Note: the PDK is modified. The flow below ran on ASAP7 with modified .lib files, in which the cells' delays, pin capacitances and power were randomly rescaled. The results are therefore not those of the original ASAP7. The other PDK files (.lef, .gds, wire RC) are unchanged.

===== config.mk =====
export PLATFORM = asap7
export DESIGN_NAME = alu_issue_stage_flat
export DESIGN_NICKNAME = d
export VERILOG_FILES = /design/src/rtl/alu_issue_stage_if.sv /design/src/rtl/alu_issue_stage.sv /design/src/flat_wrapper.sv
export SDC_FILE = /design/constraint.sdc
export NUM_CORES = 1
export LEC_CHECK = 0
export BUFFER_PORTS_ARGS = -buffer_cell BUFx2_ASAP7_75t_R
export CAP_MARGIN = 20
export CORE_AREA = 1 1 17 29.1
export CORNER = WC
export CTS_CLUSTER_DIAMETER = 5
export DETAILED_ROUTE_END_ITERATION = 6
export DIE_AREA = 0 0 18 30.1
export HOLD_SLACK_MARGIN = 3.0
export PLACE_DENSITY = 0.62
export SYNTH_ARGS = -nofsm -noshare
export SYNTH_HDL_FRONTEND = slang
export SYNTH_SLANG_ARGS = --single-unit
export WC_NLDM_LIB_FILES = /design/modified/asap7sc7p5t_AO_RVT_SS_nldm_211120.lib /design/modified/asap7sc7p5t_INVBUF_RVT_SS_nldm_220122.lib /design/modified/asap7sc7p5t_OA_RVT_SS_nldm_211120.lib /design/modified/asap7sc7p5t_SIMPLE_RVT_SS_nldm_211120.lib /design/modified/asap7sc7p5t_SEQ_RVT_SS_nldm_220123.lib

===== constraint.sdc =====
# times in ps, capacitances in fF
create_clock -name clk -period 970 [get_ports clk]
set_input_delay 48.5 -clock clk [delete_from_list [all_inputs] [get_ports clk]]
set_output_delay 48.5 -clock clk [all_outputs]
set_load 2 [all_outputs]

===== src/rtl/alu_issue_stage_if.sv =====
// Bundle between decode / register file / writeback and the ALU issue stage.
// The stage itself uses the slave view; its environment uses the master view.
interface alu_issue_stage_if #(
  parameter int DATA_WIDTH = 64,
  parameter int REG_ADDR_W = 5
);
  logic                  id_vld;
  logic [0:31]           id_instr;
  logic [0:REG_ADDR_W-1] rf_addr_a;
  logic [0:REG_ADDR_W-1] rf_addr_b;
  logic [0:DATA_WIDTH-1] rf_data_a;
  logic [0:DATA_WIDTH-1] rf_data_b;
  logic [0:DATA_WIDTH-1] ex_fwd_data;
  logic                  ex_fwd_we;
  logic [0:REG_ADDR_W-1] ex_fwd_rd;
  logic [0:DATA_WIDTH-1] wb_data;
  logic                  wb_we;
  logic [0:REG_ADDR_W-1] wb_rd;
  logic                  stall;
  logic                  flush;
  logic                  id_ready;
  logic [0:DATA_WIDTH-1] ra;
  logic [0:DATA_WIDTH-1] rb;
  logic [0:13]           ex_alu_ctrl;
  logic [0:REG_ADDR_W-1] alu_imme;
  logic                  ex2alu_regwrite;
  logic [0:REG_ADDR_W-1] ex_rd;
  logic                  ex_vld;

  modport master (
    output id_vld, id_instr, rf_data_a, rf_data_b, ex_fwd_data, ex_fwd_we, ex_fwd_rd,
           wb_data, wb_we, wb_rd, stall, flush,
    input  rf_addr_a, rf_addr_b, id_ready, ra, rb, ex_alu_ctrl, alu_imme,
           ex2alu_regwrite, ex_rd, ex_vld
  );

  modport slave (
    input  id_vld, id_instr, rf_data_a, rf_data_b, ex_fwd_data, ex_fwd_we, ex_fwd_rd,
           wb_data, wb_we, wb_rd, stall, flush,
    output rf_addr_a, rf_addr_b, id_ready, ra, rb, ex_alu_ctrl, alu_imme,
           ex2alu_regwrite, ex_rd, ex_vld
  );
endinterface


===== src/rtl/alu_issue_stage.sv =====
// ID/EX pipeline register feeding the SIMD ALU: per-operand forwarding (EX > WB > RF),
// stall/flush control, and WB refresh of held operands while stalled.
module alu_issue_stage #(
  parameter int         DATA_WIDTH = 64,
  parameter int         REG_ADDR_W = 5,
  parameter logic [0:5] ALU_OPCODE = 6'b101010
) (
  input logic              clk,
  input logic              reset,
  alu_issue_stage_if.slave bus
);
  logic [0:5]            id_opcode;
  logic [0:5]            id_func;
  logic [0:1]            id_ww;
  logic [0:REG_ADDR_W-1] id_rd;
  logic [0:REG_ADDR_W-1] id_ra;
  logic [0:REG_ADDR_W-1] id_rb;
  logic                  id_regwrite;
  logic                  unused_instr_bits;

  assign id_opcode         = bus.id_instr[0:5];
  assign id_rd             = bus.id_instr[6:10];
  assign id_ra             = bus.id_instr[11:15];
  assign id_rb             = bus.id_instr[16:20];
  assign id_ww             = bus.id_instr[24:25];
  assign id_func           = bus.id_instr[26:31];
  assign unused_instr_bits = ^bus.id_instr[21:23];
  assign id_regwrite       = bus.id_vld && (id_opcode == ALU_OPCODE);

  assign bus.rf_addr_a = id_ra;
  assign bus.rf_addr_b = id_rb;
  assign bus.id_ready  = ~bus.stall;

  logic [0:13]           ctrl_q, ctrl_d;
  logic [0:REG_ADDR_W-1] imme_q, imme_d;
  logic [0:REG_ADDR_W-1] rd_q, rd_d;
  logic                  regwrite_q, regwrite_d;
  logic                  vld_q, vld_d;

  // Flush only kills the live/write bits; operand and control payload is left as-is.
  always_comb begin
    ctrl_d     = ctrl_q;
    imme_d     = imme_q;
    rd_d       = rd_q;
    regwrite_d = regwrite_q;
    vld_d      = vld_q;
    if (bus.flush) begin
      vld_d      = 1'b0;
      regwrite_d = 1'b0;
      rd_d       = '0;
    end else if (!bus.stall) begin
      ctrl_d     = {id_opcode, id_ww, id_func};
      imme_d     = id_rb;
      rd_d       = id_rd;
      regwrite_d = id_regwrite;
      vld_d      = bus.id_vld;
    end
  end

  always_ff @(posedge clk) begin
    if (reset) begin
      ctrl_q     <= '0;
      imme_q     <= '0;
      rd_q       <= '0;
      regwrite_q <= 1'b0;
      vld_q      <= 1'b0;
    end else begin
      ctrl_q     <= ctrl_d;
      imme_q     <= imme_d;
      rd_q       <= rd_d;
      regwrite_q <= regwrite_d;
      vld_q      <= vld_d;
    end
  end

  assign bus.ex_alu_ctrl     = ctrl_q;
  assign bus.alu_imme        = imme_q;
  assign bus.ex_rd           = rd_q;
  assign bus.ex2alu_regwrite = regwrite_q;
  assign bus.ex_vld          = vld_q;

  genvar gi;
  generate
    for (gi = 0; gi < 2; gi++) begin : g_opr
      logic [0:DATA_WIDTH-1] rf_rd;
      logic [0:DATA_WIDTH-1] opr_sel;
      logic [0:DATA_WIDTH-1] opr_q, opr_d;
      logic [0:REG_ADDR_W-1] id_src;
      logic [0:REG_ADDR_W-1] src_q, src_d;

      if (gi == 0) begin : g_a
        assign rf_rd  = bus.rf_data_a;
        assign id_src = id_ra;
        assign bus.ra = opr_q;
      end else begin : g_b
        assign rf_rd  = bus.rf_data_b;
        assign id_src = id_rb;
        assign bus.rb = opr_q;
      end

      always_comb begin
        opr_sel = rf_rd;
        if (vld_q && bus.ex_fwd_we && (bus.ex_fwd_rd == id_src)) begin
          opr_sel = bus.ex_fwd_data;
        end else if (bus.wb_we && (bus.wb_rd == id_src)) begin
          opr_sel = bus.wb_data;
        end
      end

      // While stalled the held instruction is in EX, so only a WB write can refresh it.
      always_comb begin
        opr_d = opr_q;
        src_d = src_q;
        if (bus.flush) begin
          opr_d = opr_q;
        end else if (bus.stall) begin
          if (vld_q && bus.wb_we && (bus.wb_rd == src_q)) begin
            opr_d = bus.wb_data;
          end
        end else begin
          opr_d = opr_sel;
          src_d = id_src;
        end
      end

      always_ff @(posedge clk) begin
        if (reset) begin
          opr_q <= '0;
          src_q <= '0;
        end else begin
          opr_q <= opr_d;
          src_q <= src_d;
        end
      end
    end
  endgenerate
endmodule


===== src/flat_wrapper.sv =====
// flat-port wrapper written by rule: the top's interface ports become plain ports
module alu_issue_stage_flat 
#(
  parameter int         DATA_WIDTH = 64,
  parameter int         REG_ADDR_W = 5,
  parameter logic [0:5] ALU_OPCODE = 6'b101010
)
  (clk, reset, bus_id_vld, bus_id_instr, bus_rf_data_a, bus_rf_data_b, bus_ex_fwd_data, bus_ex_fwd_we, bus_ex_fwd_rd, bus_wb_data, bus_wb_we, bus_wb_rd, bus_stall, bus_flush, bus_rf_addr_a, bus_rf_addr_b, bus_id_ready, bus_ra, bus_rb, bus_ex_alu_ctrl, bus_alu_imme, bus_ex2alu_regwrite, bus_ex_rd, bus_ex_vld);
  alu_issue_stage_if #(.DATA_WIDTH(DATA_WIDTH), .REG_ADDR_W(REG_ADDR_W)) bus_i ();
  input logic clk;
  input logic reset;
  input wire logic [$bits(bus_i.id_vld)-1:0] bus_id_vld;
  input wire logic [$bits(bus_i.id_instr)-1:0] bus_id_instr;
  input wire logic [$bits(bus_i.rf_data_a)-1:0] bus_rf_data_a;
  input wire logic [$bits(bus_i.rf_data_b)-1:0] bus_rf_data_b;
  input wire logic [$bits(bus_i.ex_fwd_data)-1:0] bus_ex_fwd_data;
  input wire logic [$bits(bus_i.ex_fwd_we)-1:0] bus_ex_fwd_we;
  input wire logic [$bits(bus_i.ex_fwd_rd)-1:0] bus_ex_fwd_rd;
  input wire logic [$bits(bus_i.wb_data)-1:0] bus_wb_data;
  input wire logic [$bits(bus_i.wb_we)-1:0] bus_wb_we;
  input wire logic [$bits(bus_i.wb_rd)-1:0] bus_wb_rd;
  input wire logic [$bits(bus_i.stall)-1:0] bus_stall;
  input wire logic [$bits(bus_i.flush)-1:0] bus_flush;
  output wire logic [$bits(bus_i.rf_addr_a)-1:0] bus_rf_addr_a;
  output wire logic [$bits(bus_i.rf_addr_b)-1:0] bus_rf_addr_b;
  output wire logic [$bits(bus_i.id_ready)-1:0] bus_id_ready;
  output wire logic [$bits(bus_i.ra)-1:0] bus_ra;
  output wire logic [$bits(bus_i.rb)-1:0] bus_rb;
  output wire logic [$bits(bus_i.ex_alu_ctrl)-1:0] bus_ex_alu_ctrl;
  output wire logic [$bits(bus_i.alu_imme)-1:0] bus_alu_imme;
  output wire logic [$bits(bus_i.ex2alu_regwrite)-1:0] bus_ex2alu_regwrite;
  output wire logic [$bits(bus_i.ex_rd)-1:0] bus_ex_rd;
  output wire logic [$bits(bus_i.ex_vld)-1:0] bus_ex_vld;
  assign bus_i.id_vld = bus_id_vld;
  assign bus_i.id_instr = bus_id_instr;
  assign bus_i.rf_data_a = bus_rf_data_a;
  assign bus_i.rf_data_b = bus_rf_data_b;
  assign bus_i.ex_fwd_data = bus_ex_fwd_data;
  assign bus_i.ex_fwd_we = bus_ex_fwd_we;
  assign bus_i.ex_fwd_rd = bus_ex_fwd_rd;
  assign bus_i.wb_data = bus_wb_data;
  assign bus_i.wb_we = bus_wb_we;
  assign bus_i.wb_rd = bus_wb_rd;
  assign bus_i.stall = bus_stall;
  assign bus_i.flush = bus_flush;
  assign bus_rf_addr_a = bus_i.rf_addr_a;
  assign bus_rf_addr_b = bus_i.rf_addr_b;
  assign bus_id_ready = bus_i.id_ready;
  assign bus_ra = bus_i.ra;
  assign bus_rb = bus_i.rb;
  assign bus_ex_alu_ctrl = bus_i.ex_alu_ctrl;
  assign bus_alu_imme = bus_i.alu_imme;
  assign bus_ex2alu_regwrite = bus_i.ex2alu_regwrite;
  assign bus_ex_rd = bus_i.ex_rd;
  assign bus_ex_vld = bus_i.ex_vld;
  alu_issue_stage #(.DATA_WIDTH(DATA_WIDTH), .REG_ADDR_W(REG_ADDR_W), .ALU_OPCODE(ALU_OPCODE)) u_core (.clk(clk), .reset(reset), .bus(bus_i));
endmodule

===== asap7_excerpts/config.mk =====
# Some lines of asap7/config.mk
# A value set with ?= is a default, which the design's own settings replace.
export DONT_USE_CELLS          = *x1p*_ASAP7* *xp*_ASAP7*
export DONT_USE_CELLS          += SDF* ICG*
export PLACE_DENSITY ?= 0.60
export MIN_ROUTING_LAYER       ?= M2
export MIN_CLK_ROUTING_LAYER   ?= M4
export MAX_ROUTING_LAYER       ?= M7

===== asap7_excerpts/tech.lef =====
# Some lines of asap7/lef/asap7_tech_1x_201209.lef
LAYER M1
  TYPE ROUTING ;
  DIRECTION VERTICAL ;
  PITCH 0.036 ;
  WIDTH 0.018 ;
END M1
LAYER M2
  TYPE ROUTING ;
  DIRECTION HORIZONTAL ;
  WIDTH 0.018 ;
  PITCH 0.045 0.036 ;
END M2
LAYER M3
  TYPE ROUTING ;
  DIRECTION VERTICAL ;
  PITCH 0.036 ;
  WIDTH 0.018 ;
END M3
LAYER M4
  TYPE ROUTING ;
  DIRECTION HORIZONTAL ;
  PITCH 0.048 ;
  WIDTH 0.024 ;
END M4
LAYER M5
  TYPE ROUTING ;
  DIRECTION VERTICAL ;
  PITCH 0.048 ;
  WIDTH 0.024 ;
END M5
LAYER M6
  TYPE ROUTING ;
  DIRECTION HORIZONTAL ;
  PITCH 0.064 ;
  WIDTH 0.032 ;
END M6
LAYER M7
  TYPE ROUTING ;
  DIRECTION VERTICAL ;
  PITCH 0.064 ;
  WIDTH 0.032 ;
  TYPE ROUTING ;
  DIRECTION VERTICAL ;
END M7
# Some lines of asap7/lef/asap7sc7p5t_28_R_1x_220121a.lef
SITE asap7sc7p5t
  CLASS CORE ;
  SIZE 0.054 BY 0.270 ;
END asap7sc7p5t

===== asap7_excerpts/setRC.tcl =====
# Some lines of asap7/setRC.tcl
# Resistance in kohm and capacitance in fF, per um of wire. Final timing uses extracted values instead.
set_layer_rc -layer M2 -resistance 4.62311E-02 -capacitance 1.84542E-01
set_layer_rc -layer M3 -resistance 3.63251E-02 -capacitance 1.53955E-01
set_layer_rc -layer M4 -resistance 2.03083E-02 -capacitance 1.89434E-01
set_layer_rc -layer M5 -resistance 1.93005E-02 -capacitance 1.71593E-01
set_layer_rc -layer M6 -resistance 1.18619E-02 -capacitance 1.76146E-01
set_layer_rc -layer M7 -resistance 1.25311E-02 -capacitance 1.47030E-01
set_wire_rc -signal -resistance 3.23151E-02 -capacitance 1.73323E-01
set_wire_rc -clock -resistance 5.13971E-02 -capacitance 1.44549E-01

===== asap7_excerpts/modified/cells.lib =====
/* Modified .lib (not the original ASAP7 values) */
/* An excerpt, not the whole library; the values are the modified ones that the flow read. Cells:
   for some kinds of gate, the type with the most total area after synthesis (run 1). It also covers
   part of the worst setup path after layout (run 1). Some of that path's arcs have their delay
   table, with only the index points near the path's slews and loads. Where several tables fit an
   arc's edges, the slowest sets its delay; tables that set no delay on this path are left out. The
   other tables are samples, cut to their first index points. Units and nominal conditions, the same
   in each file, are given once. Other cells, attributes and tables are omitted. */
/* /design/modified/asap7sc7p5t_AO_RVT_SS_nldm_211120.lib (modified) */
library (asap7sc7p5t_AO_RVT_SS_nldm_211120) {
  delay_model : table_lookup;
  capacitive_load_unit (1,ff);
  leakage_power_unit : "1pW";
  time_unit : "1ps";
  voltage_unit : "1V";
  nom_voltage : 0.63;
  lu_table_template (delay_template_7x7_x1) {
    variable_1 : input_net_transition;
    variable_2 : total_output_net_capacitance;
  }
  power_lut_template (power_template_7x7_x1) {
    variable_1 : input_transition_time;
    variable_2 : total_output_net_capacitance;
  }
  cell (AOI21x1_ASAP7_75t_R) {
    area : 0.11664;
    leakage_power () {
      value : 1121.44;
    }
    pin (Y) {
      direction : output;
      function : "(!A1 * !B) + (!A2 * !B)";
      timing () {
        related_pin : "B";
        timing_sense : negative_unate;
        timing_type : combinational;
        when : "(A1 * !A2)";
        cell_rise (delay_template_7x7_x1) {
          index_1 ("160, 320");
          index_2 ("0.36, 0.72");
          values ( \
            "37.2045, 43.4697", \
            "46.0386, 54.1637" \
          );
        }
      }
      internal_power () {
        related_pin : "B";
        when : "(!A1 * !A2)";
        rise_power (power_template_7x7_x1) {
          index_1 ("5, 10, 20");
          index_2 ("0.36, 0.72");
          values ( \
            "0.108352, 0.109679", \
            "0.106485, 0.107188", \
            "0.10433, 0.105022" \
          );
        }
      }
    }
    pin (A1) {
      direction : input;
      capacitance : 0.813265;
      rise_capacitance : 0.80644;
      fall_capacitance : 0.813265;
    }
    pin (A2) {
      direction : input;
      capacitance : 0.699428;
      rise_capacitance : 0.699428;
      fall_capacitance : 0.697651;
    }
    pin (B) {
      direction : input;
      capacitance : 0.842417;
      rise_capacitance : 0.842417;
      fall_capacitance : 0.84075;
    }
  }
}
/* /design/modified/asap7sc7p5t_INVBUF_RVT_SS_nldm_220122.lib (modified) */
library (asap7sc7p5t_INVBUF_RVT_SS_nldm_211120) {
  lu_table_template (delay_template_7x7_x1) {
    variable_1 : input_net_transition;
    variable_2 : total_output_net_capacitance;
  }
  power_lut_template (power_template_7x7_x1) {
    variable_1 : input_transition_time;
    variable_2 : total_output_net_capacitance;
  }
  cell (BUFx2_ASAP7_75t_R) {
    area : 0.0729;
    leakage_power () {
      value : 773.219;
    }
    pin (Y) {
      direction : output;
      function : "A";
      timing () {
        related_pin : "A";
        timing_sense : positive_unate;
        timing_type : combinational;
        cell_fall (delay_template_7x7_x1) {
          index_1 ("40, 80");
          index_2 ("1.44, 2.88");
          values ( \
            "42.7884, 47.7707", \
            "54.6621, 59.9746" \
          );
        }
      }
      internal_power () {
        related_pin : "A";
        rise_power (power_template_7x7_x1) {
          index_1 ("5, 10");
          index_2 ("1.44, 2.88, 5.76");
          values ( \
            "0.0753137, 0.078744, 0.0814286", \
            "0.0742726, 0.077588, 0.0803011" \
          );
        }
      }
    }
    pin (A) {
      direction : input;
      capacitance : 0.390005;
      rise_capacitance : 0.390005;
      fall_capacitance : 0.389909;
    }
  }
  cell (INVx1_ASAP7_75t_R) {
    area : 0.04374;
    leakage_power () {
      value : 311.15;
    }
    pin (Y) {
      direction : output;
      function : "!A";
      timing () {
        related_pin : "A";
        timing_sense : negative_unate;
        timing_type : combinational;
        cell_rise (delay_template_7x7_x1) {
          index_1 ("5, 10");
          index_2 ("0.72, 1.44, 2.88");
          values ( \
            "7.45202, 10.9675, 17.909", \
            "8.77913, 12.3188, 19.2683" \
          );
        }
      }
    }
    pin (A) {
      direction : input;
      capacitance : 0.549828;
      rise_capacitance : 0.549828;
      fall_capacitance : 0.549206;
    }
  }
}
/* /design/modified/asap7sc7p5t_OA_RVT_SS_nldm_211120.lib (modified) */
library (asap7sc7p5t_OA_RVT_SS_nldm_211120) {
  lu_table_template (delay_template_7x7_x1) {
    variable_1 : input_net_transition;
    variable_2 : total_output_net_capacitance;
  }
  cell (OA211x2_ASAP7_75t_R) {
    area : 0.11664;
    leakage_power () {
      value : 1661.09;
    }
    pin (Y) {
      direction : output;
      function : "(A1 * B * C) + (A2 * B * C)";
      timing () {
        related_pin : "A1";
        timing_sense : positive_unate;
        timing_type : combinational;
        cell_rise (delay_template_7x7_x1) {
          index_1 ("5, 10, 20");
          index_2 ("1.44, 2.88");
          values ( \
            "33.6722, 39.479", \
            "34.907, 40.6996", \
            "37.5426, 43.3521" \
          );
        }
      }
    }
    pin (A1) {
      direction : input;
      capacitance : 0.407266;
      rise_capacitance : 0.405049;
      fall_capacitance : 0.407266;
    }
    pin (A2) {
      direction : input;
      capacitance : 0.433263;
      rise_capacitance : 0.433263;
      fall_capacitance : 0.432858;
    }
    pin (B) {
      direction : input;
      capacitance : 0.328448;
      rise_capacitance : 0.328448;
      fall_capacitance : 0.323941;
    }
    pin (C) {
      direction : input;
      capacitance : 0.33764;
      rise_capacitance : 0.33764;
      fall_capacitance : 0.331442;
    }
  }
}
/* /design/modified/asap7sc7p5t_SIMPLE_RVT_SS_nldm_211120.lib (modified) */
library (asap7sc7p5t_SIMPLE_RVT_SS_nldm_211120) {
  lu_table_template (delay_template_7x7_x1) {
    variable_1 : input_net_transition;
    variable_2 : total_output_net_capacitance;
  }
  cell (AND2x2_ASAP7_75t_R) {
    area : 0.08748;
    leakage_power () {
      value : 1038.89;
    }
    pin (Y) {
      direction : output;
      function : "(A * B)";
      timing () {
        related_pin : "B";
        timing_sense : positive_unate;
        timing_type : combinational;
        cell_fall (delay_template_7x7_x1) {
          index_1 ("20, 40, 80");
          index_2 ("2.88, 5.76, 11.52");
          values ( \
            "27.6548, 33.3991, 43.855", \
            "32.7776, 38.4569, 48.8503", \
            "41.1046, 47.0156, 57.5371" \
          );
        }
      }
    }
    pin (A) {
      direction : input;
      capacitance : 0.362472;
      rise_capacitance : 0.362472;
      fall_capacitance : 0.354095;
    }
    pin (B) {
      direction : input;
      capacitance : 0.397214;
      rise_capacitance : 0.396809;
      fall_capacitance : 0.397214;
    }
  }
  cell (NAND2x1_ASAP7_75t_R) {
    area : 0.08748;
    leakage_power () {
      value : 826.119;
    }
    pin (Y) {
      direction : output;
      function : "(!A) + (!B)";
      timing () {
        related_pin : "A";
        timing_sense : negative_unate;
        timing_type : combinational;
        cell_rise (delay_template_7x7_x1) {
          index_1 ("5, 10");
          index_2 ("0.72, 1.44, 2.88");
          values ( \
            "16.6058, 21.8713, 32.1804", \
            "18.4298, 23.7405, 34.0924" \
          );
        }
      }
    }
    pin (A) {
      direction : input;
      capacitance : 0.73067;
      rise_capacitance : 0.73067;
      fall_capacitance : 0.705012;
    }
    pin (B) {
      direction : input;
      capacitance : 0.730311;
      rise_capacitance : 0.730238;
      fall_capacitance : 0.730311;
    }
  }
  cell (NOR2x1_ASAP7_75t_R) {
    area : 0.08748;
    leakage_power () {
      value : 662.74;
    }
    pin (Y) {
      direction : output;
      function : "(!A * !B)";
      timing () {
        related_pin : "A";
        timing_sense : negative_unate;
        timing_type : combinational;
        cell_rise (delay_template_7x7_x1) {
          index_1 ("5, 10, 20");
          index_2 ("0.72, 1.44, 2.88");
          values ( \
            "16.3153, 21.7559, 32.5184", \
            "18.2249, 23.7058, 34.5125", \
            "21.5306, 27.0525, 37.925" \
          );
        }
      }
    }
    pin (A) {
      direction : input;
      capacitance : 0.78037;
      rise_capacitance : 0.757866;
      fall_capacitance : 0.78037;
    }
    pin (B) {
      direction : input;
      capacitance : 0.793193;
      rise_capacitance : 0.793193;
      fall_capacitance : 0.791763;
    }
  }
  cell (OR3x1_ASAP7_75t_R) {
    area : 0.08748;
    leakage_power () {
      value : 709.027;
    }
    pin (Y) {
      direction : output;
      function : "(A) + (B) + (C)";
    }
    pin (A) {
      direction : input;
      capacitance : 0.488769;
      rise_capacitance : 0.488769;
      fall_capacitance : 0.488111;
    }
    pin (B) {
      direction : input;
      capacitance : 0.454704;
      rise_capacitance : 0.448835;
      fall_capacitance : 0.454704;
    }
    pin (C) {
      direction : input;
      capacitance : 0.455167;
      rise_capacitance : 0.447216;
      fall_capacitance : 0.455167;
    }
  }
  cell (OR4x1_ASAP7_75t_R) {
    area : 0.10206;
    pin (Y) {
      direction : output;
      function : "(A) + (B) + (C) + (D)";
      timing () {
        related_pin : "B";
        timing_sense : positive_unate;
        timing_type : combinational;
        cell_fall (delay_template_7x7_x1) {
          index_1 ("20, 40");
          index_2 ("0.72, 1.44, 2.88");
          values ( \
            "60.1833, 66.9502, 77.745", \
            "64.4635, 71.2175, 82.0382" \
          );
        }
      }
    }
    pin (A) {
      direction : input;
      capacitance : 0.493049;
      rise_capacitance : 0.493049;
      fall_capacitance : 0.490541;
    }
    pin (B) {
      direction : input;
      capacitance : 0.453793;
      rise_capacitance : 0.448098;
      fall_capacitance : 0.453793;
    }
    pin (C) {
      direction : input;
      capacitance : 0.450209;
      rise_capacitance : 0.443173;
      fall_capacitance : 0.450209;
    }
    pin (D) {
      direction : input;
      capacitance : 0.467202;
      rise_capacitance : 0.458609;
      fall_capacitance : 0.467202;
    }
  }
  cell (OR5x1_ASAP7_75t_R) {
    area : 0.11664;
    pin (Y) {
      direction : output;
      function : "(A) + (B) + (C) + (D) + (E)";
      timing () {
        related_pin : "D";
        timing_sense : positive_unate;
        timing_type : combinational;
        cell_fall (delay_template_7x7_x1) {
          index_1 ("10, 20");
          index_2 ("0.72, 1.44, 2.88");
          values ( \
            "75.6173, 83.2001, 95.1614", \
            "77.7049, 85.2861, 97.2587" \
          );
        }
      }
    }
    pin (A) {
      direction : input;
      capacitance : 0.429922;
      rise_capacitance : 0.429922;
      fall_capacitance : 0.428069;
    }
    pin (B) {
      direction : input;
      capacitance : 0.386918;
      rise_capacitance : 0.381368;
      fall_capacitance : 0.386918;
    }
    pin (C) {
      direction : input;
      capacitance : 0.385543;
      rise_capacitance : 0.378318;
      fall_capacitance : 0.385543;
    }
    pin (D) {
      direction : input;
      capacitance : 0.386682;
      rise_capacitance : 0.378172;
      fall_capacitance : 0.386682;
    }
    pin (E) {
      direction : input;
      capacitance : 0.419786;
      rise_capacitance : 0.410396;
      fall_capacitance : 0.419786;
    }
  }
  cell (XNOR2x1_ASAP7_75t_R) {
    area : 0.17496;
    pin (Y) {
      direction : output;
      function : "(A * B) + (!A * !B)";
      timing () {
        related_pin : "A";
        timing_sense : positive_unate;
        timing_type : combinational;
        when : "B";
        cell_fall (delay_template_7x7_x1) {
          index_1 ("40, 80");
          index_2 ("0.72, 1.44");
          values ( \
            "31.9507, 35.0135", \
            "39.6442, 42.9046" \
          );
        }
      }
    }
    pin (A) {
      direction : input;
      capacitance : 1.42096;
      rise_capacitance : 1.40877;
      fall_capacitance : 1.42096;
    }
    pin (B) {
      direction : input;
      capacitance : 1.42996;
      rise_capacitance : 1.42408;
      fall_capacitance : 1.42996;
    }
  }
  cell (XNOR2x2_ASAP7_75t_R) {
    area : 0.16038;
    leakage_power () {
      value : 2623.97;
    }
    pin (Y) {
      direction : output;
      function : "(A * B) + (!A * !B)";
    }
    pin (A) {
      direction : input;
      capacitance : 0.920235;
      rise_capacitance : 0.919405;
      fall_capacitance : 0.920235;
    }
    pin (B) {
      direction : input;
      capacitance : 0.875967;
      rise_capacitance : 0.875967;
      fall_capacitance : 0.789121;
    }
  }
}
/* /design/modified/asap7sc7p5t_SEQ_RVT_SS_nldm_220123.lib (modified) */
library (asap7sc7p5t_SEQ_RVT_SS_nldm_220123) {
  lu_table_template (delay_template_7x7) {
    variable_1 : input_net_transition;
    variable_2 : total_output_net_capacitance;
  }
  power_lut_template (passive_power_template_7x1) {
    variable_1 : input_transition_time;
  }
  cell (DFFHQNx1_ASAP7_75t_R) {
    area : 0.2916;
    leakage_power () {
      value : 2361.18;
    }
    pin (QN) {
      direction : output;
      function : "IQN";
      timing () {
        related_pin : "CLK";
        timing_sense : non_unate;
        timing_type : rising_edge;
        cell_fall (delay_template_7x7) {
          index_1 ("10, 20, 40, 80");
          index_2 ("0.72, 1.44, 2.88");
          values ( \
            "90.5679, 101.197, 117.953", \
            "95.2, 105.829, 122.573", \
            "103.944, 114.568, 131.316", \
            "117.563, 128.175, 144.916" \
          );
        }
      }
    }
    pin (CLK) {
      direction : input;
      capacitance : 0.504701;
      rise_capacitance : 0.504621;
      fall_capacitance : 0.504701;
      internal_power () {
        when : "(!D * !QN)";
        fall_power (passive_power_template_7x1) {
          index_1 ("5, 10, 20");
          values ( \
            "0.270781, 0.269519, 0.267061" \
          );
        }
      }
    }
    pin (D) {
      direction : input;
      capacitance : 0.59294;
      rise_capacitance : 0.59294;
      fall_capacitance : 0.586082;
    }
    ff (IQN,IQNN) {
      clocked_on : "CLK";
      next_state : "!D";
    }
  }
}

# results with the modified .lib
; ---- The excerpt's cells in the synthesized netlist (run 1)
[synth_cells_by_type]
columns = cell_type, count, area_um2
row1 = DFFHQNx1, 159, 46.364
row2 = AOI21x1, 128, 14.930
row3 = BUFx2, 201, 14.653
row4 = NAND2x1, 153, 13.384
row5 = AND2x2, 133, 11.635
row6 = OA211x2, 96, 11.197
row7 = INVx1, 234, 10.235
row8 = OR3x1, 65, 5.686
row9 = XNOR2x2, 13, 2.085
row10 = XNOR2x1, 3, 0.525
row11 = OR4x1, 4, 0.408
row12 = NOR2x1, 3, 0.262
row13 = OR5x1, 1, 0.117
row14 = types not in the excerpt (21), 324, 44.338
row15 = all cells, 1517, 175.820

; ---- Slew, load and delay along the final worst setup path (run 1)
; With extracted wires. A load is pins plus wire; the timer also models wire resistance, so a delay can differ from the table's value at that load.
[layout_launch]
kind = reg2reg
launch_clk_at_ps = 113.6
[layout_path_arcs]
columns = cell_type, arc, edge_in_out, wire_delay_in_ps, input_slew_ps, fanout, load_fF, arc_delay_ps
row1 = DFFHQNx1, CLK to QN, rise to fall, 0.0, 21.4, 2, 2.39, 117.4
row2 = XNOR2x1, A to Y, fall to fall, 0.2, 64.9, 1, 0.44, 35.5
row3 = OR5x1, D to Y, fall to fall, 0.0, 17.0, 1, 1.24, 82.5
row4 = OR4x1, B to Y, fall to fall, 0.2, 34.5, 1, 0.48, 61.0
row5 = AND2x2, B to Y, fall to fall, 0.0, 20.7, 5, 4.72, 31.3
row6 = BUFx6f, A to Y, fall to fall, 0.2, 25.4, 49, 46.08, 52.4
row7 = BUFx6f, A to Y, fall to fall, 39.0, 153.7, 76, 70.76, 98.9
row8 = AOI21x1, B to Y, fall to rise, 60.2, 236.1, 1, 0.69, 48.0
row9 = AOI221x1, B2 to Y, rise to fall, 0.1, 66.4, 1, 0.44, 32.5
row10 = BUFx2, A to Y, fall to fall, 0.0, 76.6, 1, 0.75, 51.1
[layout_path_end]
arrival_ps = 824.1
required_time_ps = 1074.5
path_slack_ps = 250.4

# results with the modified .lib
==> Flow_metrics.wiki, run 1 <==
{| class="wikitable"
! Metric !! Value
|-
| CTS Buf Count || 17
|-
| Total number of clock tree sinks || 159
|-
| Maximum buffer depth of the clock tree || 2
|-
| Avg WL per Cell || 2.69 um
|-
| Setup WS pre-CTS || 354 ps
|-
| Path category of the worst min-delay check || in2reg
|-
| Ys async rst share || 0%
|-
| Max Slew Vio Count || 0
|-
| Arrival time of data at the critical path endpoint || 824 ps
|-
| Post-layout utilization of the core || 48.7%
|-
| Post-synthesis sequential area ratio || 26.4%
|-
| Number of inserted diodes || 0
|-
| Area share of and/or/nand/nor cells after synthesis || 18.7%
|-
| Vias in the first global route || 15300
|-
| Share of the synthesized netlist area taken by xor and xnor gates || 1.94%
|-
| Top-Level Pins || 470
|-
| Share of post-route cells with drive strength above 1 || 47.1%
|-
| Number of buffers added on ports || 466
|-
| Required arrival time at the worst endpoint || 1075 ps
|-
| Placeable core region || 443 sq um
|-
| Total number of placement rows || 103
|-
| Syn Area/Cell || 0.116 sq um
|-
| M4 layer wire length in the routed design || 703 um
|-
| Flip-flop and latch count after synthesis || 159
|-
| Crit-path max FO || 76
|-
| Post-synthesis compound-gate area fraction || 36.1%
|-
| Reg2reg setup slack || 250 ps
|-
| Main combinational cell family by area after synthesis || compound AO/OA/AOI/OAI gates
|-
| Iter 0 DRT Violations || 332
|-
| Final count of hold timing violations || 0
|-
| Routed M2 length || 2.00 mm
|-
| Final Critical Period || 720 ps
|-
| Max-cap violation count || 0
|-
| Number of design rule violations left after detail routing || 0
|-
| Rel. slew slack || 10.8%
|-
| Final setup violation count || 0
|-
| Length of routed M3 wiring || 2.78 mm
|-
| Setup repair after global routing missed its margin || false
|-
| Total number of nets in the final design || 2220
|-
| Global-route wire length before repair || 8.47 mm
|-
| Share of the clock period used by the worst path || 74.2%
|-
| CTS tree || built
|-
| Cell count after synthesis || 1517
|-
| Placed wire-length estimate after detailed placement || 3.97 mm
|-
| Vias || 16100
|-
| Type of element launching the critical path || flip-flop
|-
| Post-DR vias/cell || 7.52
|-
| Area share of fa/ha/maj cells after synthesis || 0%
|-
| CP Class || reg2reg
|-
| 1st-pass router iterations || 4
|-
| Width of the chip || 18 um
|-
| Pin count of the biggest net entering global routing || 93
|-
| Clk slew on worst S/H paths || 23 ps
|-
| Run status || completed
|-
| Number of cells upsized or downsized after cts || 0
|-
| Leakage || 1440 nW
|-
| Area of the die || 542 sq um
|-
| Post-synth top flop || DFFHQNx1
|-
| Area added between synthesis and finish || 22.7%
|-
| Endpoint type of the worst setup path || flip-flop
|-
| Synthesized Nets || 1822
|-
| Aggregate global routing overflow || 0
|-
| Slew at the pin with the worst max-slew slack || 286 ps
|-
| Initial cell density of the core || 39.7%
|-
| Maximum level of the CTS H-tree || 4
|-
| Combined area of all synthesized cells || 176 sq um
|-
| Root buffer cell || BUFx8
|-
| Synthesis warning total || 1
|-
| PnR worst setup slack || 250 ps
|-
| Final estimated routing congestion in global placement || 0.584
|-
| Number of routed nets with antenna violations || 0
|-
| VDD IR max || 0.984 mV
|-
| Die extent in y || 30.1 um
|-
| Total detailed-routing wirelength || 5.73 mm
|-
| Final worst hold slack || 8.08 ps
|-
| Total Negative Setup Slacks || 0 ps
|-
| Timing-limited maximum frequency || 1.39 GHz
|-
| Clock latency on the worst-skew pair || 115 ps
|-
| Total track usage || 12.5%
|-
| Largest clock skew in the final design || 10.2 ps
|-
| Number of distinct library cells after synthesis || 34
|-
| Buffer count from post-CTS setup fixing || 0
|-
| Power density over the cells || 1560 nW/um^2
|}
[per-layer routing]
layer	vias up	share of wire [%]	GRT usage, %
M1	5960	-	-
M2	8582	35	26.1
M3	1271	49	25.8
M4	235	12	4.87
M5	4	4.3	4.00
M6	0	0.017	0
M7	-	0	0
[report_power, final]
part,internal (mW),switching (mW)
sequential,0.101,0.00765
combinational,0.0396,0.0553
clock,0.0550,0.0753
total,0.196,0.138
[repair_timing]
action | CTS | global route
hold buffers | 119 | 7
setup endpoints to repair | 0 | 0
hold endpoints to repair | 102 | 8
[stage by stage]
stage	instance area, sq um	std cells	power [mW]
2_1_floorplan	176	1517	0.174
3_5_place_dp	200	1976	0.203
6_report	216	2134	0.336
3_3_place_gp	200	1976	0.202
4_1_cts	215	2127	0.338
5_1_grt	216	2134	0.349
[synthesized netlist by cell type, types with 3 or more instances]
| master | number | area share [%] |
|---|---|---|
| INVx1 | 234 | 5.8 |
| BUFx2 | 201 | 8.3 |
| DFFHQNx1 | 159 | 26 |
| NAND2x1 | 153 | 7.6 |
| AND2x2 | 133 | 6.6 |
| AOI21x1 | 128 | 8.5 |
| OA211x2 | 96 | 6.4 |
| AO21x1 | 66 | 3.3 |
| AO221x1 | 66 | 5.5 |
| OR3x1 | 65 | 3.2 |
| AO32x1 | 64 | 4.2 |
| AOI221x1 | 64 | 7.4 |
| BUFx3 | 13 | 0.65 |
| XNOR2x2 | 13 | 1.2 |
| BUFx4f | 8 | 0.53 |
| BUFx6f | 8 | 0.66 |
| OR2x2 | 8 | 0.40 |
| BUFx12f | 6 | 0.90 |
| XOR2x2 | 5 | 0.46 |
| OR4x1 | 4 | 0.23 |
| AND4x1 | 3 | 0.17 |
| NOR2x1 | 3 | 0.15 |
| XNOR2x1 | 3 | 0.30 |
[final cells by class]
class,count,area (sq um)
Clock buffer,17,5.31
Clock inverter,15,1.39
Fill cell,2349,227
Inverter,235,10.3
Multi-Input combinational cell,887,99.7
Sequential cell,159,46.4
Tap cell,206,6.01
Timing Repair Buffer,615,46.6
[cell usage in the layout (no fill, tap or decap)]
| master | instances |
|---|---|
| AND2x2 | 133 |
| AND3x1 | 1 |
| AND4x1 | 3 |
| AND5x1 | 1 |
| AO21x1 | 66 |
| AO221x1 | 66 |
| AO222x2 | 1 |
| AO22x1 | 1 |
| AO32x1 | 64 |
| AOI21x1 | 128 |
| AOI221x1 | 64 |
| AOI22x1 | 2 |
| BUFx16f | 16 |
| BUFx2 | 590 |
| BUFx3 | 1 |
| BUFx6f | 23 |
| BUFx8 | 2 |
| DFFHQNx1 | 159 |
| INVx1 | 234 |
| INVx2 | 3 |
| INVx3 | 4 |
| INVx4 | 1 |
| INVx5 | 2 |
| INVx6 | 6 |
| NAND2x1 | 153 |
| NAND3x1 | 1 |
| NOR2x1 | 3 |
| OA211x2 | 96 |
| OA21x2 | 2 |
| OA222x2 | 2 |
| OA31x2 | 1 |
| OR2x2 | 8 |
| OR3x1 | 65 |
| OR4x1 | 4 |
| OR5x1 | 1 |
| XNOR2x1 | 3 |
| XNOR2x2 | 13 |
| XOR2x2 | 5 |
[path summary, 6_finish.rpt]
| kind | from | endpoint | cells past startpoint |
|---|---|---|---|
| setup reg to reg | u_core.g_opr[0].src_q[2]$_SDFFE_PP0P_ | u_core.bus.ra[35]$_SDFFE_PP0P_ | 9 |
| setup / recovery | u_core.g_opr[0].src_q[2]$_SDFFE_PP0P_ | u_core.bus.ra[35]$_SDFFE_PP0P_ | 9 |
| hold reg to reg | u_core.bus.ra[7]$_SDFFE_PP0P_ | u_core.bus.ra[7]$_SDFFE_PP0P_ | 1 |
| hold / removal | bus_ex_fwd_data[9] | u_core.bus.ra[54]$_SDFFE_PP0P_ | 4 |
[cells by family after synthesis]
kind of cell,Yosys count
AO/OA/AOI/OAI,493
buffers and inverters,471
AND/OR/NAND/NOR,373
flip-flops,159
XOR/XNOR,21
[state kept, by name, indices dropped and copies added, names as in the netlist]
signal	count
u_core.bus.ex2alu_regwrite	1
u_core.bus.ex_alu_ctrl	14
u_core.bus.ex_rd	5
u_core.bus.ex_vld	1
u_core.bus.ra	64
u_core.bus.rb	64
u_core.g_opr.src_q	10
[critical path, stage by stage (launching register included)]
cell and delay, ps:
DFFHQNx1 117, XNOR2x1 35, OR5x1 82, OR4x1 61
AND2x2 31, BUFx6f 52, BUFx6f 99, AOI21x1 48
AOI221x1 32, BUFx2 51
Note: power is estimated with default switching activity, not from simulation.
==> inputs of run 2 (changes only) <==
==> constraint.sdc (replaced) <==
# times in ps, capacitances in fF
create_clock -name clk -period 710 [get_ports clk]
set_input_delay 35.5 -clock clk [delete_from_list [all_inputs] [get_ports clk]]
set_output_delay 35.5 -clock clk [all_outputs]
set_load 2 [all_outputs]
# results with the modified .lib
==> run 2 against run 1 <==
Net effect: register-to-register slack got worse by 140 ps; combinational power is 46% higher; critical path depth is 1 lower; global-route usage grew 0.35 points; cell area increased by 6.6%; maximum frequency increased by 21%; total power is 39% higher; wire length increased by 3.0%; die area did not move; clock skew rose by 2.8 ps; sequential power up 37%; worst hold slack gained 0.68 ps; highest routed layer unchanged.
==> Flow_metrics.wiki, run 2 (synthesis gave the netlist of run 1 again) <==
{| class="wikitable"
! Metric !! Value
|-
| Fill cell instance count of the final layout || 2393 (+1.9%)
|-
| Total track usage || 12.8% (+0.35 points)
|-
| Number of buffers added on ports || 466 (unchanged)
|-
| Internal power component || 0.273 mW (+39%)
|-
| Buffer count from post-CTS setup fixing || 0 (unchanged)
|-
| Placed wire-length estimate after detailed placement || 4.03 mm (+1.5%)
|-
| Setup repair after global routing missed its margin || false
|-
| Maximum level of the CTS H-tree || 4 (unchanged)
|-
| CTS Buf Count || 17 (unchanged)
|-
| Post-CTS Hold Fix Bufs || 303 (+150%)
|-
| Area of the die || 542 sq um (unchanged)
|-
| Combinational group share of total power || 30.0% (+1.4 points)
|-
| Max-cap violation count || 0 (unchanged)
|-
| CTS tree || built
|-
| Clock latency on the worst-skew pair || 117 ps (+2 ps)
|-
| Number of inserted diodes || 0 (unchanged)
|-
| Share of the clock period used by the worst path || 83.9% (+9.8 points)
|-
| Run status || completed
|-
| Cell family contributing the most delay on the critical path || simple AND/OR/NAND/NOR gates
|-
| Final setup violation count || 0 (unchanged)
|-
| Number of design rule violations left after detail routing || 0 (unchanged)
|-
| Total Negative Setup Slacks || 0 ps (unchanged)
|-
| Endpoint type of the worst setup path || flip-flop
|-
| Share of post-route cells with drive strength above 1 || 51.7% (+4.5 points)
|-
| Path category of the worst min-delay check || in2reg
|-
| Power density over the cells || 2030 nW/um^2 (+30%)
|-
| Maximum buffer depth of the clock tree || 2 (unchanged)
|-
| Leakage || 1540 nW (+6.5%)
|-
| Net Sw Frac || 41.3% (+0.060 points)
|-
| Initial cell density of the core || 39.7% (unchanged)
|-
| Routed M2 length || 2.02 mm (+1.1%)
|-
| Timing-limited maximum frequency || 1.68 GHz (+21%)
|-
| Final Total Pwr || 0.467 mW (+39%)
|-
| Total number of placement rows || 103 (unchanged)
|-
| VDD IR max || 1.68 mV (+70%)
|-
| Die extent in y || 30.1 um (unchanged)
|-
| Aggregate global routing overflow || 0 (unchanged)
|-
| Ordered cell list for the critical path || XNOR2x1 > OR5x1 > OR4x1 > AND2x2 > BUFx6f > AOI21x1 > AOI221x1 > BUFx2
|-
| Avg WL per Cell || 2.55 um (-5.1%)
|-
| Final Critical Period || 596 ps (-124 ps)
|-
| Net load switching power || 0.193 mW (+39%)
|-
| Multi-input gate area || 99.7 sq um (unchanged)
|-
| Sequential share of power || 32.0% (-0.6 points)
|-
| Count of buffering cells on the critical path with inverters included || 2 (-1)
|-
| Root buffer cell || BUFx8
|-
| Vias in the first global route || 16400 (+6.9%)
|-
| Type of element launching the critical path || flip-flop
|-
| Clock power frac || 38.1% (-0.7 points)
|-
| Total number of nets in the final design || 2403 (+8.2%)
|-
| Slowest library cell on the worst path || DFFHQNx1
|-
| Number of routed nets with antenna violations || 0 (unchanged)
|-
| Vias || 16900 (+5.4%)
|-
| M4 layer wire length in the routed design || 718 um (+2.1%)
|-
| Total detailed-routing wirelength || 5.90 mm (+3.0%)
|-
| Top-Level Pins || 470 (unchanged)
|-
| Slew at the pin with the worst max-slew slack || 212 ps (-73.3 ps)
|-
| Placeable core region || 443 sq um (unchanged)
|-
| 1st-pass router iterations || 4 (unchanged)
|-
| Pin count of the biggest net entering global routing || 83 (-11%)
|-
| Largest clock skew in the final design || 13.0 ps (+2.83 ps)
|-
| Final estimated routing congestion in global placement || 0.588 (+0.56%)
|-
| Iter 0 DRT Violations || 360 (+8.4%)
|-
| Post-layout utilization of the core || 51.9% (+3.2 points)
|-
| Rel. slew slack || 33.7% (+23 points)
|-
| Post-DR vias/cell || 7.31 (-2.9%)
|-
| Max stage delay on crit path || 118 ps (about the same)
|-
| CP Class || reg2reg
|-
| Arrival time of data at the critical path endpoint || 699 ps (-126 ps)
|-
| Clk slew on worst S/H paths || 23 ps (about the same)
|-
| Area added between synthesis and finish || 30.8%
|-
| Number of cells upsized or downsized after cts || 0 (unchanged)
|-
| Flip-flop and latch area || 46.4 sq um (unchanged)
|-
| Width of the chip || 18 um (unchanged)
|-
| Most frequent cells in the layout || BUFx2, INVx1, DFFHQNx1, NAND2x1, AND2x2
|-
| Length of routed M3 wiring || 2.92 mm (+4.9%)
|-
| Crit-path max FO || 38 (-50%)
|-
| Required arrival time at the worst endpoint || 813 ps (-262 ps)
|-
| Final count of hold timing violations || 0 (unchanged)
|-
| Global-route wire length before repair || 8.79 mm (+3.8%)
|-
| Total number of clock tree sinks || 159 (unchanged)
|-
| Max Slew Vio Count || 0 (unchanged)
|-
| Leading cell type in the layout, fill and taps excluded || BUFx2
|}
[run 2: power by group through the flow]
stage	sequential (mW)	combinational [mW]	clock (mW)
CTS	0.149	0.140	0.179
floorplan	0.151	0.0859	0
detailed placement	0.153	0.125	0
global placement	0.153	0.123	0
global route	0.150	0.149	0.186
finish	0.149	0.140	0.178
[run 2: per-stage QoR]
| stage | area [sq um] | std cells | setup slack, ps | hold slack [ps] |
|---|---|---|---|---|
| 4_1_cts | 230 | 2315 | 118 | 3.15 |
| 3_3_place_gp | 201 | 1981 | 166 | 84.1 |
| 6_report | 230 | 2316 | 114 | 8.76 |
| 5_1_grt | 230 | 2316 | 93.1 | 8.21 |
| 3_5_place_dp | 201 | 1981 | 161 | 84.3 |
| 2_1_floorplan | 176 | 1517 | 218 | 55.3 |
[run 2: worst paths after layout]
path                                                       startpoint                        endpoint  slack, ps  cells past startpoint
worst max-delay path            u_core.g_opr[0].src_q[1]$_SDFFE_PP0P_  u_core.bus.ra[51]$_SDFFE_PP0P_        114                      8
worst min-delay path                                   bus_wb_data[8]  u_core.bus.ra[55]$_SDFFE_PP0P_          9                      4
worst max register to register  u_core.g_opr[0].src_q[1]$_SDFFE_PP0P_  u_core.bus.ra[51]$_SDFFE_PP0P_        114                      8
worst min register to register         u_core.bus.ra[55]$_SDFFE_PP0P_  u_core.bus.ra[55]$_SDFFE_PP0P_        117                      1
[run 2: routing by layer]
| metal | track usage [%] | up-vias | part of all wire [%] |
|---|---|---|---|
| M4 | 4.94 | 216 | 12 |
| M2 | 26.3 | 9063 | 34 |
| M3 | 27.3 | 1317 | 49 |
| M5 | 3.69 | 2 | 4.1 |
| M7 | 0 | - | 0 |
| M6 | 0 | 0 | 0.017 |
| M1 | - | 6325 | - |
[run 2: area by class of cell]
class,instances,area share (%)
repair buffers,798,26.2
well taps,206,2.61
flip-flops and latches,159,20.2
clock buffers,17,2.31
inverters,235,4.48
clock inverters,14,0.837
multi-input cells,887,43.4
[run 2: worst reg2reg max path, delay by kind of cell (launching register included)]
family	cells	stage delay (ps)
simple gates	3	216
compound gates	2	83
buf+inv	2	129
flops	1	118
xor+xnor	1	36
==> inputs of run 3 (changes only) <==
--- a/config.mk
+++ b/config.mk
@@ -13,7 +13,7 @@
 export DETAILED_ROUTE_END_ITERATION = 6
 export DIE_AREA = 0 0 18 30.1
 export HOLD_SLACK_MARGIN = 3.0
-export PLACE_DENSITY = 0.62
+export PLACE_DENSITY = 0.64
 export SYNTH_ARGS = -nofsm -noshare
 export SYNTH_HDL_FRONTEND = slang
 export SYNTH_SLANG_ARGS = --single-unit
==> constraint.sdc (replaced) <==
# times in ps, capacitances in fF
create_clock -name clk -period 540 [get_ports clk]
set_input_delay 27 -clock clk [delete_from_list [all_inputs] [get_ports clk]]
set_output_delay 27 -clock clk [all_outputs]
set_load 2 [all_outputs]
# results with the modified .lib
==> run 3 against run 2 <==
Net effect: the flow now finishes with violations (max-slew violations); final cell count grew 2.7%; clock-buffer cell count did not move; global-route usage is 0.10 points higher; combinational power rose by 35%; first-iteration DRC count down 24%; maximum frequency grew 14%.
==> Flow_metrics.wiki, run 3 (synthesis gave the netlist of run 1 again) <==
{| class="wikitable"
! Metric !! Value
|-
| Cell count along the critical path || 8 (unchanged)
|-
| CP Class || reg2reg
|-
| Largest clock skew in the final design || 9.02 ps (-3.98 ps)
|-
| Origin of the critical flop-to-flop path || u_core.g_opr[1].src_q[0]$_SDFFE_PP0P_
|-
| Number of buffers added on ports || 466 (unchanged)
|-
| Max stage delay on crit path || 113 ps (-6 ps)
|-
| Logic depth of the worst register-to-register path || 8 (unchanged)
|-
| Reg2reg setup slack || 16 ps (-98 ps)
|-
| Power density over the cells || 2700 nW/um^2 (+33%)
|-
| Leading cell type in the layout, fill and taps excluded || BUFx2
|-
| Slowest library cell on the worst path || DFFHQNx1
|-
| Width of the chip || 18 um (unchanged)
|-
| Avg WL per Cell || 2.51 um (-1.5%)
|-
| Rel. slew slack || -0.574% (-34 points)
|-
| Total Negative Setup Slacks || 0 ps (unchanged)
|-
| Share of post-route cells with drive strength above 1 || 53.2% (+1.5 points)
|-
| Placeable core region || 443 sq um (unchanged)
|-
| Pin count of the biggest net entering global routing || 95 (+14%)
|-
| Arrival time of data at the critical path endpoint || 614 ps (-85 ps)
|-
| Max-cap violation count || 0 (unchanged)
|-
| Aggregate global routing overflow || 0 (unchanged)
|-
| Vias || 17300 (+2.2%)
|-
| Type of element launching the critical path || flip-flop
|-
| Finished layout cell area || 238 sq um (+3.3%)
|-
| Path category of the worst min-delay check || in2reg
|-
| CTS Buf Count || 17 (unchanged)
|-
| Max Slew Vio Count || 8 (+8)
|-
| Timing-limited maximum frequency || 1.91 GHz (+14%)
|-
| Post-DR vias/cell || 7.27 (-0.53%)
|-
| Clock latency on the worst-skew pair || 115 ps (-2 ps)
|-
| Slew at the pin with the worst max-slew slack || 322 ps (+110 ps)
|-
| Area of the die || 542 sq um (unchanged)
|-
| CTS tree || built
|-
| Area added between synthesis and finish || 35.1%
|-
| Number of design rule violations left after detail routing || 0 (unchanged)
|-
| 1st-pass router iterations || 4 (unchanged)
|-
| Required arrival time at the worst endpoint || 630 ps (-182 ps)
|-
| Count of buffering cells on the critical path with inverters included || 2 (unchanged)
|-
| PnR worst setup slack || 16.5 ps (-97.5 ps)
|-
| VDD IR max || 1.67 mV (-0.59%)
|-
| Placed inst area || 202 sq um (+0.65%)
|-
| Endpoint type of the worst setup path || flip-flop
|-
| Die extent in y || 30.1 um (unchanged)
|-
| Most frequent cells in the layout || BUFx2, INVx1, DFFHQNx1, NAND2x1, AND2x2
|-
| Critical path destination || u_core.bus.rb[38]$_SDFFE_PP0P_
|-
| Number of routed nets with antenna violations || 0 (unchanged)
|-
| Leakage || 1600 nW (+3.7%)
|-
| Final setup violation count || 0 (unchanged)
|-
| Share of the clock period used by the worst path || 96.9% (+13 points)
|-
| Total detailed-routing wirelength || 5.98 mm (+1.2%)
|-
| Maximum buffer depth of the clock tree || 2 (unchanged)
|-
| Crit-path max FO || 36 (-5.3%)
|-
| Total number of nets in the final design || 2465 (+2.6%)
|-
| Root buffer cell || BUFx8
|-
| Vias in the first global route || 16600 (+1.4%)
|-
| Initial cell density of the core || 39.7% (unchanged)
|-
| Total number of clock tree sinks || 159 (unchanged)
|-
| Setup WS pre-CTS || 39.0 ps (-122 ps)
|-
| Total number of placement rows || 103 (unchanged)
|-
| Fill cell instance count of the final layout || 2344 (-2.0%)
|-
| Global-route wire length before repair || 8.90 mm (+1.2%)
|-
| Violations in the final reports || max-slew violations
|-
| Setup repair after global routing missed its margin || false
|-
| Final count of hold timing violations || 0 (unchanged)
|-
| Number of inserted diodes || 0 (unchanged)
|-
| Iter 0 DRT Violations || 272 (-24%)
|-
| Placed wire-length estimate after detailed placement || 4.08 mm (+1.2%)
|-
| Clk slew on worst S/H paths || 24 ps (+2 ps)
|-
| Run status || complete, but fails checks
|-
| First element of the critical path || u_core.g_opr[1].src_q[0]$_SDFFE_PP0P_
|-
| RR Endpoint || u_core.bus.rb[38]$_SDFFE_PP0P_
|-
| Total track usage || 12.9% (+0.10 points)
|-
| Maximum level of the CTS H-tree || 4 (unchanged)
|-
| Ordered cell list for the critical path || XNOR2x2 > OR4x1 > OA31x2 > BUFx6f > NAND2x1 > OA211x2 > AO32x1 > BUFx2
|-
| Cell family contributing the most delay on the critical path || compound AO/OA/AOI/OAI gates
|-
| Final Critical Period || 524 ps (-72.5 ps)
|-
| Top-Level Pins || 470 (unchanged)
|-
| Final estimated routing congestion in global placement || 0.581 (-1.0%)
|}
[run 3: changes by cell type in the layout (fill, tap and decap cells not counted), moves of 2 or more]
cell and delta:
BUFx2 +52, BUFx6f +6, BUFx12f +4, CKINVDCx6p67 +3, CKINVDCx8 +2, INVx1 -2
INVx11 +2, INVx4 -2, INVx6 -2
[run 3: how the worst min path moves through the flow]
stage | start | end | slack [ps] | depth (start not counted)
6_report | bus_rf_data_b[10] | u_core.bus.rb[53]$_SDFFE_PP0P_ | 6 | 4
5_1_grt | bus_rf_data_b[60] | u_core.bus.rb[3]$_SDFFE_PP0P_ | 3 | 4
4_1_cts | bus_rf_data_b[8] | u_core.bus.rb[55]$_SDFFE_PP0P_ | 3 | 4
3_5_place_dp | bus_id_instr[2] | u_core.bus.ex_alu_ctrl[11]$_SDFFE_PP0P_ | 76 | 2
3_3_place_gp | bus_id_instr[6] | u_core.bus.ex_alu_ctrl[7]$_SDFFE_PP0P_ | 76 | 2
2_1_floorplan | bus_wb_data[63] | u_core.bus.ra[0]$_SDFFE_PP0P_ | 47 | 2
[run 3: final cells by class]
| type | instances | area [sq um] | share of cell area (%) |
|---|---|---|---|
| clock buffer | 17 | 5.31 | 2.23 |
| timing repair buffer | 860 | 66.0 | 27.8 |
| tap | 206 | 6.01 | 2.53 |
| sequential | 159 | 46.4 | 19.5 |
| multi-input combinational | 887 | 99.8 | 42.0 |
| inverter | 235 | 10.3 | 4.34 |
| clock inverter | 15 | 3.76 | 1.58 |
[run 3: where the power goes]
part / total [mW] / switching (mW) / internal [mW]
Sequential: 0.196 / 0.0139 / 0.182
Combinational: 0.189 / 0.106 / 0.0817
Clock: 0.257 / 0.153 / 0.104
[run 3: worst min-delay path: cells and delay by family]
family                 cells  cell delay (ps)
buffers and inverters      1               24
AOI/OAI and AO/OA          1               34
and+or+nand+nor            2               65
[run 3: stage by stage]
stage          hold WS, ps  total power, mW  instances  util [%]
4_1_cts               3.01            0.641       2357      53.1
3_3_place_gp          75.8            0.363       1990      45.6
3_5_place_dp          76.1            0.365       1990      45.6
2_1_floorplan         46.8            0.311       1517         -
6_report              5.61            0.642       2379      53.6
5_1_grt               3.47            0.667       2379      53.6
[run 3: metal layers]
layer  wire length [um]  vias to the layer above  share of wire, %  track usage (%)
M7                    4                        -             0.067           0.0826
M6                    0                        2                 0                0
M5                  226                        2               3.8             3.54
M4                  777                      244                13             5.14
M3                 2940                     1342                49             27.2
M2                 2020                     9249                34             26.9
M1                    -                     6452                 -                -
[run 3: repair_timing]
item,CTS,global route
setup buffers,0,1
hold buffers,335,21
setup endpoints to repair,0,37
resized for setup,0,7
hold endpoints to repair,159,21
